==> config.mk <==
export PLATFORM = ihp-sg13g2
export DESIGN_NAME = nvdla_cdp_rdma_req_gen
export DESIGN_NICKNAME = d
export VERILOG_FILES = /design/src/rtl/nvdla_cdp_rdma_req_gen.sv
export SDC_FILE = /design/constraint.sdc
export NUM_CORES = 1
export LEC_CHECK = 0
export BUFFER_PORTS_ARGS = -buffer_cell sg13g2_buf_4
export CORE_MARGIN = 20
export CORE_UTILIZATION = 60
export CTS_CLUSTER_DIAMETER = 50
export DETAILED_ROUTE_END_ITERATION = 8
export MAX_ROUTING_LAYER = Metal4
export PLACE_DENSITY = 0.84
export SLEW_MARGIN = 5
export SYNTH_ARGS = -nofsm -noshare
export SYNTH_HDL_FRONTEND = slang
export SYNTH_SLANG_ARGS = --single-unit
export TNS_END_PERCENT = 100
==> constraint.sdc <==
create_clock -name nvdla_core_clk -period 4.75 [get_ports nvdla_core_clk]
set_input_delay 0.475 -clock nvdla_core_clk [delete_from_list [all_inputs] [get_ports nvdla_core_clk]]
set_output_delay 0.475 -clock nvdla_core_clk [all_outputs]
set_load 0.1 [all_outputs]
==> src/rtl/nvdla_cdp_rdma_req_gen.sv <==
// nvdla_cdp_rdma_req_gen: CDP read-request generator walking surface/line/width-burst under latency-FIFO credit control
module nvdla_cdp_rdma_req_gen #(
  parameter int ADDR_W = 64,
  parameter int ATOM_BYTES = 32,
  parameter int MAX_BURST = 8,
  parameter int LAT_CREDITS = 256,
  parameter int DIM_W = 13,
  parameter int STRIDE_W = ADDR_W,
  parameter int SZ_W = $clog2(MAX_BURST),
  parameter int CQ_W = SZ_W + 3
) (
  input  logic                   nvdla_core_clk,
  input  logic                   nvdla_core_rst,
  input  logic                   reg2dp_op_en,
  input  logic                   reg2dp_src_ram_type,
  input  logic [1:0]             reg2dp_input_data,
  input  logic [ADDR_W-1:0]      reg2dp_src_base_addr,
  input  logic [STRIDE_W-1:0]    reg2dp_src_line_stride,
  input  logic [STRIDE_W-1:0]    reg2dp_src_surface_stride,
  input  logic [DIM_W-1:0]       reg2dp_width,
  input  logic [DIM_W-1:0]       reg2dp_height,
  input  logic [DIM_W-1:0]       reg2dp_channel,
  output logic                   cdp2mcif_rd_req_valid,
  input  logic                   cdp2mcif_rd_req_ready,
  output logic [ADDR_W+SZ_W-1:0] cdp2mcif_rd_req_pd,
  output logic                   cdp2cvif_rd_req_valid,
  input  logic                   cdp2cvif_rd_req_ready,
  output logic [ADDR_W+SZ_W-1:0] cdp2cvif_rd_req_pd,
  input  logic                   rd_cdt_pop,
  output logic                   cq_wr_pvld,
  input  logic                   cq_wr_prdy,
  output logic [CQ_W-1:0]        cq_wr_pd,
  input  logic                   eg2ig_done,
  output logic [31:0]            dp2reg_perf_read_stall,
  output logic                   op_busy
);
  localparam int CR_W = $clog2(LAT_CREDITS + 1);
  typedef enum logic [1:0] {IDLE, RUN, WAIT_DONE} state_t;
  state_t state_q, state_d;
  logic op_en_q, op_en_d, ram_q, ram_d, slot_v_q, slot_v_d;
  logic [ADDR_W+SZ_W-1:0] slot_pd_q, slot_pd_d;
  logic [CR_W-1:0] cred_q, cred_d;
  logic [CR_W:0] cred_sum;
  logic [DIM_W-1:0] w_q, w_d, h_q, h_d, s_q, s_d, rem, s_last;
  logic [ADDR_W-1:0] addr_q, addr_d, line_q, line_d, surf_q, surf_d, line_nx, surf_nx;
  logic [31:0] stall_q, stall_d;
  logic start, sel_rdy, last_w, last_h, last_c, cred_ok, slot_free, load;
  logic [SZ_W-1:0] size;
  logic [SZ_W:0] atoms;
  always_comb begin
    start = state_q == IDLE && reg2dp_op_en && !op_en_q;
    sel_rdy = ram_q ? cdp2cvif_rd_req_ready : cdp2mcif_rd_req_ready;
    rem = reg2dp_width - w_q;
    s_last = reg2dp_input_data == 2'd0 ? reg2dp_channel >> 5 : reg2dp_channel >> 4;
    last_w = rem < DIM_W'(MAX_BURST);
    last_h = last_w && h_q == reg2dp_height;
    last_c = last_h && s_q == s_last;
    size = last_w ? rem[SZ_W-1:0] : SZ_W'(MAX_BURST - 1);
    atoms = {1'b0, size} + (SZ_W+1)'(1);
    cred_ok = cred_q >= CR_W'(atoms);
    slot_free = !slot_v_q || sel_rdy;
    cq_wr_pvld = state_q == RUN && cred_ok && slot_free;
    load = cq_wr_pvld && cq_wr_prdy;
    cq_wr_pd = {last_c, last_h, last_w, size};
    line_nx = line_q + ADDR_W'(reg2dp_src_line_stride);
    surf_nx = surf_q + ADDR_W'(reg2dp_src_surface_stride);
    cred_sum = {1'b0, cred_q} - (load ? (CR_W+1)'(atoms) : '0) + (CR_W+1)'(rd_cdt_pop);
  end
  always_comb begin
    state_d = start ? RUN : (state_q == RUN && load && last_c) ? WAIT_DONE
            : (state_q == WAIT_DONE && eg2ig_done) ? IDLE : state_q;
    op_en_d = reg2dp_op_en;
    ram_d = start ? reg2dp_src_ram_type : ram_q;
    w_d = start ? '0 : load ? (last_w ? '0 : w_q + DIM_W'(MAX_BURST)) : w_q;
    h_d = start ? '0 : (load && last_w) ? (last_h ? '0 : h_q + DIM_W'(1)) : h_q;
    s_d = start ? '0 : (load && last_h) ? s_q + DIM_W'(1) : s_q;
    surf_d = start ? reg2dp_src_base_addr : (load && last_h) ? surf_nx : surf_q;
    line_d = start ? reg2dp_src_base_addr : (load && last_h) ? surf_nx : (load && last_w) ? line_nx : line_q;
    addr_d = start ? reg2dp_src_base_addr : (load && last_h) ? surf_nx : (load && last_w) ? line_nx
           : load ? addr_q + ADDR_W'(MAX_BURST * ATOM_BYTES) : addr_q;
    slot_v_d = load || (slot_v_q && !sel_rdy);
    slot_pd_d = load ? {size, addr_q} : slot_pd_q;
    cred_d = cred_sum > (CR_W+1)'(LAT_CREDITS) ? CR_W'(LAT_CREDITS) : cred_sum[CR_W-1:0];
    stall_d = start ? '0 : (slot_v_q && !sel_rdy && stall_q != '1) ? stall_q + 32'd1 : stall_q;
  end
  always_ff @(posedge nvdla_core_clk) begin
    if (nvdla_core_rst) begin
      state_q <= IDLE;
      op_en_q <= 1'b0;
      ram_q <= 1'b0;
      w_q <= '0;
      h_q <= '0;
      s_q <= '0;
      surf_q <= '0;
      line_q <= '0;
      addr_q <= '0;
      slot_v_q <= 1'b0;
      slot_pd_q <= '0;
      cred_q <= CR_W'(LAT_CREDITS);
      stall_q <= '0;
    end else begin
      state_q <= state_d;
      op_en_q <= op_en_d;
      ram_q <= ram_d;
      w_q <= w_d;
      h_q <= h_d;
      s_q <= s_d;
      surf_q <= surf_d;
      line_q <= line_d;
      addr_q <= addr_d;
      slot_v_q <= slot_v_d;
      slot_pd_q <= slot_pd_d;
      cred_q <= cred_d;
      stall_q <= stall_d;
    end
  end
  always_ff @(posedge nvdla_core_clk) begin
    if (!nvdla_core_rst) assert (!(rd_cdt_pop && cred_q == CR_W'(LAT_CREDITS) && !load));
  end
  assign cdp2mcif_rd_req_valid = slot_v_q & ~ram_q;
  assign cdp2cvif_rd_req_valid = slot_v_q & ram_q;
  assign cdp2mcif_rd_req_pd = slot_pd_q;
  assign cdp2cvif_rd_req_pd = slot_pd_q;
  assign dp2reg_perf_read_stall = stall_q;
  assign op_busy = state_q != IDLE;
endmodule
* Word-level counts from Yosys, hierarchy flattened
Cells that the tools add are included.
** Cells by class
- $add $sub $neg :: 11
- $lt $le $gt $ge :: 3
- Eq/ne operators :: 5
- Multiplexer cells :: 18
- Bitwise gates (word level) :: 3
- Reduce and logical (&&, ||, !) cells :: 29
** Operators by type and width (number)
- two-way mux 64 bit :: 9
- adder 64 bit :: 2
- adder 64 x 9 -> 64 bit, second input constant :: 1
- adder 32 x 1 -> 32 bit, second input constant :: 1
- inequality test 32 bit, second input constant :: 1
- adder 13 x 1 -> 13 bit, second input constant :: 2
- two-way mux 13 bit :: 2
- logical AND 1 bit :: 14
- adder 13 x 4 -> 13 bit, second input constant :: 1
- equality test 13 bit :: 1
- equality test 13 x 9 -> 1 bit :: 1
- less-than comparator 13 x 4 -> 1 bit, second input constant :: 1
- subtractor 13 bit :: 1
- adder 10 x 1 -> 10 bit :: 1
- greater-than comparator 10 x 9 -> 1 bit, second input constant :: 1
- subtractor 9 x 4 -> 10 bit :: 1
- greater-or-equal comparator 9 x 4 -> 1 bit :: 1
- two-way mux 9 bit :: 1
- nonzero test 2 bit :: 3
- nonzero test 3 bit :: 2
- adder 3 x 1 -> 4 bit, second input constant :: 1
- logical NOT 2 bit :: 2
- two-way mux 2 bit :: 2
- two-way mux 4 bit :: 1
- 10 further kinds :: 16
** Word-level totals
- Register bits :: 344
- Output and inout bits :: 176

* Depth between registers and ports, before layout
Gate-level depths: netlist of run 1.
- Depth after elaboration :: 13
- Gate-level depth with buffers :: 25

* Worst setup path before layout of run 1
Ideal clock, no wire load.
- Path type :: input -> register
- Start point :: input reg2dp_src_line_stride[3]
- End point :: register addr_q[63]
- Setup time :: 138 ps
- Arrival time :: 2763 ps
- Required time :: 4612 ps
- Slack :: 1849 ps
- Stages :: 23
- Cell sequence :: buf_1 a22oi_1 and2_1 a221oi_1 buf_1 o21ai_1 buf_2 a21o_1 nand4_1 buf_2 a221oi_1 nor2_1 a221oi_1 buf_1 a221oi_1 or4_1 buf_1 a21oi_1 o21ai_1 o21ai_1 xnor2_1 nand2b_1 a221oi_1
** Between the ends
- Longest elaborated chain between the ends :: 4
** RTL lines
- from (decl) :: RTL line 18 : input logic [STRIDE_W-1:0] reg2dp_src_line_stride,
- adder 64 bit :: RTL line 65 : line_nx = line_q + ADDR_W'(reg2dp_src_line_stride);
- two-way mux 64 bit (3 in a row) :: RTL line 79 : addr_d = start ? reg2dp_src_base_addr : (load && last_h) ? surf_nx : (load && last_w) ? line_nx
- to (signal assigned) :: RTL line 110 : addr_q <= addr_d;
- to (decl) :: RTL line 45 : logic [ADDR_W-1:0] addr_q, addr_d, line_q, line_d, surf_q, surf_d, line_nx, surf_nx;
Every way passes these cells.
A chain may end at the register's enable or synchronous reset.

* Worst setup path after layout of run 1
- Start point :: input reg2dp_src_surface_stride[0]
- End point :: register line_q[44]
** Between the ends
- Longest elaborated chain between the ends :: 3
** RTL lines
- from (decl) :: RTL line 19 : input logic [STRIDE_W-1:0] reg2dp_src_surface_stride,
- adder 64 bit :: RTL line 66 : surf_nx = surf_q + ADDR_W'(reg2dp_src_surface_stride);
- two-way mux 64 bit (2 in a row) :: RTL line 78 : line_d = start ? reg2dp_src_base_addr : (load && last_h) ? surf_nx : (load && last_w) ? line_nx : line_q;
- to (signal assigned) :: RTL line 109 : line_q <= line_d;
- to (decl) :: RTL line 45
Every way passes these cells.

==> results.py, run 1 <==
metrics = {
    "floorplanning": {
        "taps": 0,
        "floorplan.initialDensity_pct": 60.84,
        "core_area_um2": 79080,
        "dieWidth_um": 323.2,
        "die_h_um": 323.2,
        "die_area_um2": 104400,
        "io_pins": 418,
        "num_rows": 74,
    },
    "worst_setup_path": {
        "cp.arrival_ps": 3740,
        "worstPathMaxFanout": 6,
        "required_ps": 4950,
        "critical_path_buf_inv_count": 1,
        "crit_path_top_delay_cell": "a221oi_1",
        "crit_path_cell_trace": "buf_4 > and2_1 > a221oi_1 > o21ai_1 > a21o_1 > a21oi_1 > o21ai_1 > a221oi_1 > a221oi_1 > o21ai_1 > a21o_1 > nand3_1 > a221oi_1 > nor2_1 > xor2_1 > a22oi_1 > nand3_1 > o21ai_1 > nor2_1",
        "timing.rr.start": "surf_q[1]",
        "critPathTopFamily": "compound AO/OA/AOI/OAI gates",
        "crit_path_start_kind": "input pin",
        "critPathKind": "in2reg",
        "end_kind": "register",
        "cp-startpoint": "reg2dp_src_surface_stride[0]",
        "crit_path_max_incr_delay_ps": 440,
    },
    "global_route": {
        "grt_pass1_wl_um": 178800,
        "first_global_vias": 25000,
        "top_usage_layer": "Metal2",
        "grt.total_usage_pct": 20.38,
        "grtUsagemetal4_pct": 1.319,
        "metal3_usage_pct": 21.04,
        "metal2_usage_pct": 38.62,
        "antenna_found_initial": 0,
        "overflow": 0,
        "grt_max_degree": 17,
    },
    "sta": {
        "finalHoldViolCount": 0,
        "setup_viol": 0,
        "rsz0062_at_grt": "no",
        "max_freq_ghz": 0.2824,
        "drv_fanout": 1,
        "period_share_pct": 74.55,
        "tightest_slew_ps": 664.3,
        "tns_ps": 0,
        "finalClockSkew_ps": 9.756,
        "fin_crit_ps": 3541,
        "slew_headroom_pct": 73.51,
        "whs_ps": 302.9,
        "slew_viol_final": 0,
    },
    "layout": {
        "syn2layout_area_growth_pct": 20.96,
        "antenna_cells": 0,
        "drive_gt1_share_pct": 13.01,
        "final_common_cell": "nand2_1",
        "utilization_pct": 73.60,
        "final-instance-count-excl-fill": 4213,
        "nets": 4417,
        "layout_common_cells": "nand2_1, buf_4, a21oi_1, nor2_1",
    },
    "yosys": {
        "syn_inst": 3702,
        "synth-simple-area-share_pct": 22.79,
        "synth_mux_area_share_pct": 0.3771,
        "synth_ff_type": "dfrbpq_1",
        "yosysTopAreaCellShare_pct": 34.72,
        "synth_comb_area_leader": "simple AND/OR/NAND/NOR gates",
        "synth_cell_types": 38,
        "netlist_area_um2": 48120,
        "synth-seq-cells": 341,
        "synth_warnings": 1,
        "synth_area_leader_cell": "dfrbpq_1",
        "synth_top_cells_by_area": "dfrbpq_1, buf_1, a21oi_1, xnor2_1, nand2_1",
        "syn_avg_cell_area_um2": 13.00,
        "synth_compound_area_share_pct": 20.32,
        "synth_xor_area_share_pct": 11.34,
        "ys_seq_area_share_pct": 34.72,
    },
    "pwr": {
        "clockPowerShare_pct": 43.4,
        "comb_power_share_pct": 12.4,
        "irDropWorstVdd_uv": 12330,
        "pwr_density_cell_nw_per_um2": 161.4,
        "p_sw_share_pct": 21.25,
        "internal-power_w": 0.007397,
        "power_switching_w": 0.001997,
        "power.leakage_nw": 1696,
        "sequentialPowerShare_pct": 44.2,
    },
    "clock_network": {
        "clkSlewWorstSetupHoldPaths_ps": 20,
        "clockRootBuffer": "buf_16",
        "numClockSinks": 341,
        "cts_tree": "done",
        "hold_buffers": 0,
        "htree_levels": 4,
        "cts_inserted_buffers": 80,
        "clock_latency_ps": 320,
        "cts_buffer_depth": 3,
        "cts_setup_buffers": 0,
        "ctsResizeCount": 0,
    },
    "route": {
        "drtPass1Iterations": 5,
        "drc": 0,
        "wirelength_um": 121400,
        "postRouteAntennaNets": 0,
        "route.detailed.wl_per_inst_um": 28.81,
        "initialDrtViolationCount": 2038,
        "num_vias": 26700,
        "viasPerCell": 6.338,
    },
    "outcome": {
        "violations": "max-fanout violations",
        "status": "finished with violations",
    },
    "place": {
        "port_buffers": 413,
        "gp_congestion": 0.6955,
        "dpl.cell_count": 4093,
        "place_hpwl_um": 98300,
    },
    "min_path": {
        "min_from": "addr_q[0]",
        "hp-class": "reg2reg",
    },
    "flow_run": {
        "cap_violations": 0,
    },
}
stage by stage:
step	instance area [µm²]	worst slack, ps	total power [W]
6_report	58200	1209	0.009395
5_1_grt	58200	836.9	0.009633
4_1_cts	58200	1256	0.009367
3_5_place_dp	53740	960.6	0.005304
3_3_place_gp	53740	1030	0.005280
2_1_floorplan	50580	1849	0.004976
worst register-to-register path, stage by stage (launching register included):
cell	delay, ps
dfrbpq_1	210
or2_1	120
a221oi_1	200
o21ai_1	140
a21o_1	190
a21oi_1	150
o21ai_1	250
a221oi_1	440
a221oi_1	360
o21ai_1	220
a21o_1	190
nand3_1	120
a221oi_1	150
nor2_1	70
xor2_1	130
a22oi_1	230
nand3_1	120
o21ai_1	60
nor2_1	50
sequential cells by signal, summed over array words and instances, names as in the netlist:
name                    flops
cdp2cvif_rd_req_pd         67
addr_q                     64
line_q                     64
surf_q                     64
dp2reg_perf_read_stall     32
h_q                        13
s_q                        13
w_q                        10
cred_q                      9
state_q                     2
op_en_q                     1
ram_q                       1
slot_v_q                    1
power by group through the flow:
| stage | logic, W | registers (W) | clock network, W |
|---|---|---|---|
| 2_1_floorplan | 0.000857 | 0.00412 | 0 |
| 3_3_place_gp | 0.00111 | 0.00417 | 0 |
| 3_5_place_dp | 0.00113 | 0.00418 | 0 |
| 4_1_cts | 0.00114 | 0.00415 | 0.00408 |
| 5_1_grt | 0.00126 | 0.00416 | 0.00421 |
| 6_report | 0.00116 | 0.00415 | 0.00408 |
synthesized netlist by cell type (all sizes together), types with 24 or more instances:
cell type  instances
dfrbpq           341
nor2             346
nor4              24
nor3              80
a22oi            130
nor2b             39
o21ai            298
a221oi            91
nand2b            49
a21o              70
nand4             34
nand2            432
buf              558
a21oi            380
nand3             93
and2             102
inv              138
or2               37
xnor2            227
xor2             149
layer usage:
| layer | wire (µm) | vias up |
|---|---|---|
| Metal5 | 0 | - |
| Metal4 | 10430 | 0 |
| Metal3 | 48190 | 1267 |
| Metal2 | 62750 | 12260 |
| Metal1 | - | 13180 |
path summary, 6_finish.rpt:
check                          end  slack (ps)  cells after the start
max reg2reg             line_q[44]        1220                     18
min reg2reg  cdp2cvif_rd_req_pd[0]         300                      2
max                     line_q[44]        1210                     19
min          cdp2cvif_rd_req_pd[0]         300                      2
area by class of cell:
type                       count  area [µm²]
timing repair buffer         609        7426
fill                        3711       20880
clock buffer                  97        4269
multi-input combinational   2664       26380
inverter                     138       751.2
clock inverter                23       190.5
sequential                   341       16710
tie                          341        2475
cells by family after synthesis:
family | count (synthesis)
xor gates and xnor gates | 376
AOI/OAI and AO/OA | 969
buffers and inverters | 696
DFF | 341
and+or+nand+nor | 1309
muxes | 10
other | 1
(Power assumes the default switching activity.)
==> run 2: changes to the inputs <==
ABC_AREA = 1   (was unset)
CORE_UTILIZATION = 53   (was 60)
PLACE_DENSITY = 0.79   (was 0.84)
clock period = 2.9 ns   (was 4.75 ns; I/O delays follow)
==> run 2 against run 1 <==
Against the previous run:
- the flow finishes with violations (max-fanout violations, negative setup slack)
- largest cell class unchanged
- sequential share of layout area down 4.3 points
- sequential power up 69%
- via count up 23%
- critical endpoint is now addr_q[37]
- critical path depth up 27
- sequential cell count unchanged
==> results.py, run 2 <==
metrics = {
    "outcome": {
        "status": "finished with violations",
        "violations": "max-fanout violations, negative setup slack",
    },
    "clock_network": {
        "cts_buffer_depth": 3,
        "clock_latency_ps": 330,
        "clockRootBuffer": "buf_16",
        "clkSlewWorstSetupHoldPaths_ps": 30,
        "cts_inserted_buffers": 83,
        "numClockSinks": 341,
        "cts_tree": "done",
        "htree_levels": 4,
    },
    "worst_setup_path": {
        "crit_path_frequent_cell": "buf_1",
        "cp.arrival_ps": 4810,
        "timing.rr.start": "addr_q[8]",
        "crit_path_start_kind": "register",
        "rr_worst_depth": 46,
        "r2r_setup_slack_ps": -1700,
        "crit_path_max_incr_delay_ps": 180,
        "critPathKind": "reg2reg",
        "end_kind": "register",
        "r2r_end": "addr_q[37]",
        "required_ps": 3110,
        "worstPathMaxFanout": 2,
        "crit_path_top_delay_cell": "dfrbpq_2",
    },
    "floorplanning": {
        "core_area_um2": 81380,
        "die_h_um": 327.5,
        "die_area_um2": 107200,
        "dieWidth_um": 327.5,
        "floorplan.initialDensity_pct": 53.83,
        "taps": 0,
        "num_rows": 75,
        "io_pins": 418,
    },
    "layout": {
        "antenna_cells": 0,
        "final_common_cell": "buf_1",
        "final_area_um2": 68440,
        "layout_common_cells": "buf_1, buf_4, nor2_1, inv_1, a21oi_1",
        "drive_gt1_share_pct": 25.78,
        "nets": 5465,
        "syn2layout_area_growth_pct": 56.24,
        "largest_reg_flops": 67,
    },
    "global_route": {
        "overflow": 0,
        "first_global_vias": 29830,
        "metal2_usage_pct": 42.15,
        "grtUsagemetal4_pct": 3.780,
        "grt_max_degree": 17,
        "top_usage_layer": "Metal2",
        "antenna_found_initial": 0,
        "grt_pass1_wl_um": 215200,
        "grt.total_usage_pct": 23.72,
        "metal3_usage_pct": 24.91,
    },
    "yosys": {
        "synth_ff_type": "dfrbpq_1",
        "ys_seq_area_share_pct": 38.14,
        "synth_cell_types": 31,
        "syn_inst": 3571,
        "netlist_area_um2": 43800,
        "synth_warnings": 1,
        "synth_area_leader_cell": "dfrbpq_1",
        "synth_top_cells_by_area": "dfrbpq_1, a21oi_1, nand2_1, nor2_1, o21ai_1",
        "ys_top_cells_by_count": "nand2_1, a21oi_1, nor2_1, inv_1, dfrbpq_1",
        "yosysTopAreaCellShare_pct": 38.14,
        "yosysMostFrequentCell": "nand2_1",
        "syn_avg_cell_area_um2": 12.27,
        "synth-seq-cells": 341,
    },
    "route": {
        "wirelength_um": 160000,
        "postRouteAntennaNets": 0,
        "routed-wl-metal3_um": 62330,
        "viasPerCell": 6.217,
        "wl_metal2_um": 73260,
        "wl_metal4_um": 24450,
        "num_vias": 32820,
        "initialDrtViolationCount": 2910,
        "drtPass1Iterations": 7,
        "drc": 0,
        "route.detailed.wl_per_inst_um": 30.32,
    },
    "sta": {
        "tns_ps": -155840,
        "finalClockSkew_ps": 11.22,
        "setup_viol": 320,
        "slew_viol_final": 0,
        "tightest_slew_ps": 392.0,
        "whs_ps": 141.0,
        "fin_crit_ps": 4600,
        "post-route-worst-setup-slack_ps": -1700,
        "period_share_pct": 158.6,
        "finalHoldViolCount": 0,
        "drv_fanout": 1,
        "rsz0062_at_grt": "yes",
        "slew_headroom_pct": 84.37,
        "max_freq_ghz": 0.2174,
    },
    "pwr": {
        "power.leakage_nw": 1504,
        "pwr_density_cell_nw_per_um2": 277.7,
        "irDropWorstVdd_uv": 13440,
    },
    "place": {
        "place_hpwl_um": 100700,
        "port_buffers": 413,
        "gp_congestion": 0.7247,
        "dpl_worst_slack_ps": -925.1,
        "placed_area_um2": 57270,
    },
    "flow_run": {
        "cap_violations": 0,
    },
    "min_path": {
        "holdPathEnd": "op_en_q",
        "min_from": "reg2dp_op_en",
        "hp-class": "in2reg",
        "holdPathStages": 3,
    },
}
[run 2: cell types whose count changed after synthesis, moves of 96 or more]
cell	previous run	this run
a21oi_1	379	482
a22oi_1	130	24
buf_1	488	241
inv_1	138	405
nand2_1	432	574
nor2_1	344	456
xnor2_1	227	131
xor2_1	149	31
[run 2: final cells by class]
class                   count  area, µm²
flip-flops and latches    341      16730
multi-input cells        2576      25380
inverters                 405       2348
tie cells                 341       2475
clock inverters            24      212.3
fillers                  2794      12940
clock buffers             117       5089
repair buffers           1475      16200
[run 2: layer usage]
metal	vias to the layer above	part of all wire, %
Metal5	-	0
Metal4	0	15
Metal1	14830	-
Metal3	3050	39
Metal2	14940	46
[run 2: worst max-delay path: cells and delay by family (launching register included)]
kind	cells	cell delay, ps
AO/OA/AOI/OAI	3	300
XOR/XNOR	1	90
buffers and inverters	23	1840
flip-flops	1	180
AND/OR/NAND/NOR	19	2060
[run 2: cells by family (layout without fill, tap and decap cells)]
group	count (synthesis)	in the layout	share of synthesized area [%]
and+or+nand+nor	1564	1564	28.69
AOI/OAI and AO/OA	850	850	18.56
buffers and inverters	653	2021	9.233
DFF	341	341	38.14
xor gates and xnor gates	162	162	5.368
other	1	341	0.01657
[run 2: through the flow]
step	instances	utilization (%)	power, W
floorplan	3911	-	0.009379
global placement	4735	70.38	0.01039
detailed placement	4735	70.38	0.01046
CTS	5248	81.02	0.01839
global route	5279	84.10	0.01945
finish	5279	84.10	0.01901
[run 2: worst max path at each step]
stage                                  from    endpoint  slack (ps)  cells past startpoint
2_1_floorplan                     addr_q[9]  addr_q[59]       -1040                     40
3_3_place_gp   reg2dp_src_surface_stride[1]  addr_q[62]        -820                     52
3_5_place_dp   reg2dp_src_surface_stride[1]  addr_q[60]        -930                     48
4_1_cts                           addr_q[9]  addr_q[58]        -990                     35
5_1_grt                           addr_q[8]  addr_q[37]       -1890                     46
6_report                          addr_q[8]  addr_q[37]       -1700                     46
[run 2: report_power, final]
group / internal (W) / switching, W
registers: 0.00682 / 0.000205
logic: 0.00155 / 0.00253
clock network: 0.00565 / 0.00225
total: 0.0140 / 0.00498
[run 2: timing repair]
item / in CTS / in global routing
endpoints found under the setup margin: 319 / 334
resized for setup: 171 / 363
pin swaps: 69 / 170
hold buffers: 0 / 0
setup buffers: 372 / 252
==> run 3: changes to the inputs <==
ABC_AREA = unset   (was 1)
CORE_UTILIZATION = 54   (was 53)
SETUP_SLACK_MARGIN = 0.4   (was unset)
==> run 3 against run 2 <==
Against the previous run:
- sequential share of layout area increased by 1.4 points
- global-route usage fell by 3.4 points
- die area increased by 6.8%
- register-to-register slack improved by 1500 ps
- cell count shrank 9.6%
- core utilization down 10 points
- clock skew about the same
- the run still ends with max-fanout violations, negative setup slack unresolved
- non-clock buffer count down 328
- sequential cell count is the same
==> results.py, run 3 (synthesized netlist as in run 1, its figures left out) <==
metrics = {
    "sta": {
        "period_share_pct": 107.0,
        "tns_ps": -1554,
        "drv_fanout": 1,
        "setup_viol": 26,
        "post-route-worst-setup-slack_ps": -203.1,
        "tightest_slew_ps": 792.2,
        "fin_crit_ps": 3103,
        "slew_viol_final": 0,
        "finalHoldViolCount": 0,
        "max_freq_ghz": 0.3223,
        "finalClockSkew_ps": 11.03,
        "rsz0062_at_grt": "yes",
        "slew_headroom_pct": 68.41,
        "whs_ps": 135.1,
    },
    "outcome": {
        "status": "finished with violations",
        "violations": "max-fanout violations, negative setup slack",
    },
    "clock_network": {
        "numClockSinks": 341,
        "cts_buffer_depth": 3,
        "hold_buffers": 0,
        "clkSlewWorstSetupHoldPaths_ps": 20,
        "cts_inserted_buffers": 86,
        "htree_levels": 4,
        "clock_latency_ps": 340,
        "clockRootBuffer": "buf_16",
        "cts_tree": "done",
    },
    "place": {
        "gp_congestion": 0.7172,
        "place_hpwl_um": 104100,
        "port_buffers": 413,
    },
    "global_route": {
        "overflow": 0,
        "grt.total_usage_pct": 20.35,
        "grt_max_degree": 17,
        "antenna_found_initial": 0,
        "grt_pass1_wl_um": 197600,
        "first_global_vias": 27180,
    },
    "layout": {
        "utilization_pct": 73.83,
        "syn2layout_area_growth_pct": 34.85,
        "final_common_cell": "buf_1",
        "largest_reg_flops": 67,
        "layout_common_cells": "buf_1, buf_4, nand2_1, tiehi, dfrbpq_1",
        "drive_gt1_share_pct": 21.11,
        "nets": 4961,
        "antenna_cells": 0,
    },
    "pwr": {
        "power.leakage_nw": 1945,
        "finalPower_w": 0.01662,
        "pwr_density_cell_nw_per_um2": 256.1,
        "irDropWorstVdd_uv": 7489,
    },
    "worst_setup_path": {
        "critPathKind": "reg2reg",
        "critPathTopFamily": "buffers and inverters",
        "cp-startpoint": "line_q[17]",
        "crit_path_frequent_cell": "buf_2",
        "crit_path_start_kind": "register",
        "cp.arrival_ps": 3310,
        "timing.rr.start": "line_q[17]",
        "worstPathMaxFanout": 5,
        "end_kind": "register",
        "required_ps": 3100,
        "crit_path_top_delay_cell": "a221oi_1",
        "crit_path_max_incr_delay_ps": 220,
        "critical_path_buf_inv_count": 21,
    },
    "floorplanning": {
        "die_area_um2": 114600,
        "core_area_um2": 87890,
        "taps": 0,
        "floorplan.initialDensity_pct": 54.75,
        "dieWidth_um": 338.5,
        "num_rows": 78,
        "io_pins": 418,
        "die_h_um": 338.5,
    },
    "route": {
        "drc": 0,
        "initialDrtViolationCount": 2434,
        "num_vias": 29620,
        "route.detailed.wl_per_inst_um": 28.76,
        "wl_metal2_um": 69070,
        "viasPerCell": 6.204,
        "drtPass1Iterations": 5,
        "wirelength_um": 137300,
        "routed-wl-metal3_um": 52750,
        "wl_metal4_um": 15470,
        "postRouteAntennaNets": 0,
    },
    "min_path": {
        "min_from": "reg2dp_src_ram_type",
        "hp-class": "in2reg",
    },
    "flow_run": {
        "cap_violations": 0,
    },
}
## run 3: cell types whose count changed in the layout (fill, tap and decap cells not counted), moves of 104 or more
cell     delta
nand2_2   -255
xor2_1    +118
buf_1     -317
nand2_1   +104
nor2_1    -107
inv_1     -230
a22oi_1   +106
## run 3: final timing paths
path / to / slack, ps / cells past startpoint
max: addr_q[20] / -200 / 32
min: ram_q / 140 / 3
max reg2reg: addr_q[20] / -200 / 32
min reg2reg: cdp2cvif_rd_req_pd[20] / 300 / 2
## run 3: power by group
group	switching [W]	internal (W)
Clock	0.00209	0.00540
Combinational	0.00135	0.000970
Sequential	0.000162	0.00663
Total	0.00361	0.0130
## run 3: through the flow
step	instances	setup WS [ps]	instance area [µm²]
after floorplan	4042	89.17	50760
after global routing	4774	-293.2	64880
after global placement	4323	-55.15	55790
after detailed placement	4323	-123.9	55790
final	4774	-203.1	64880
after CTS	4675	102.1	62930
## run 3: cell type report
class,instances,area [µm²]
repair buffers,1147,12340
inverters,138,753.0
fillers,3938,23000
clock inverters,33,244.9
multi-input cells,2664,27470
clock buffers,110,4859
tie cells,341,2475
flip-flops and latches,341,16750
## run 3: timing repair
action                                 in CTS  in global routing
setup endpoints to repair                 237                260
gates resized for setup                   114                255
pin swaps                                 177                211
setup buffers                             209                 99
endpoints found under the hold margin       0                  0
## run 3: tightest hold or removal path: cells and delay by family
family	cells	cell delay (ps)
AOI/OAI and AO/OA	1	50
and+or+nand+nor	1	30
buffers and inverters	1	60
## run 3: metal layers
metal / vias to the layer above / part of all wire [%] / global-route usage (%)
Metal5: - / 0 / -
Metal4: 0 / 11 / 1.746
Metal3: 1834 / 38 / 20.50
Metal2: 13470 / 50 / 38.76
Metal1: 14310 / - / -
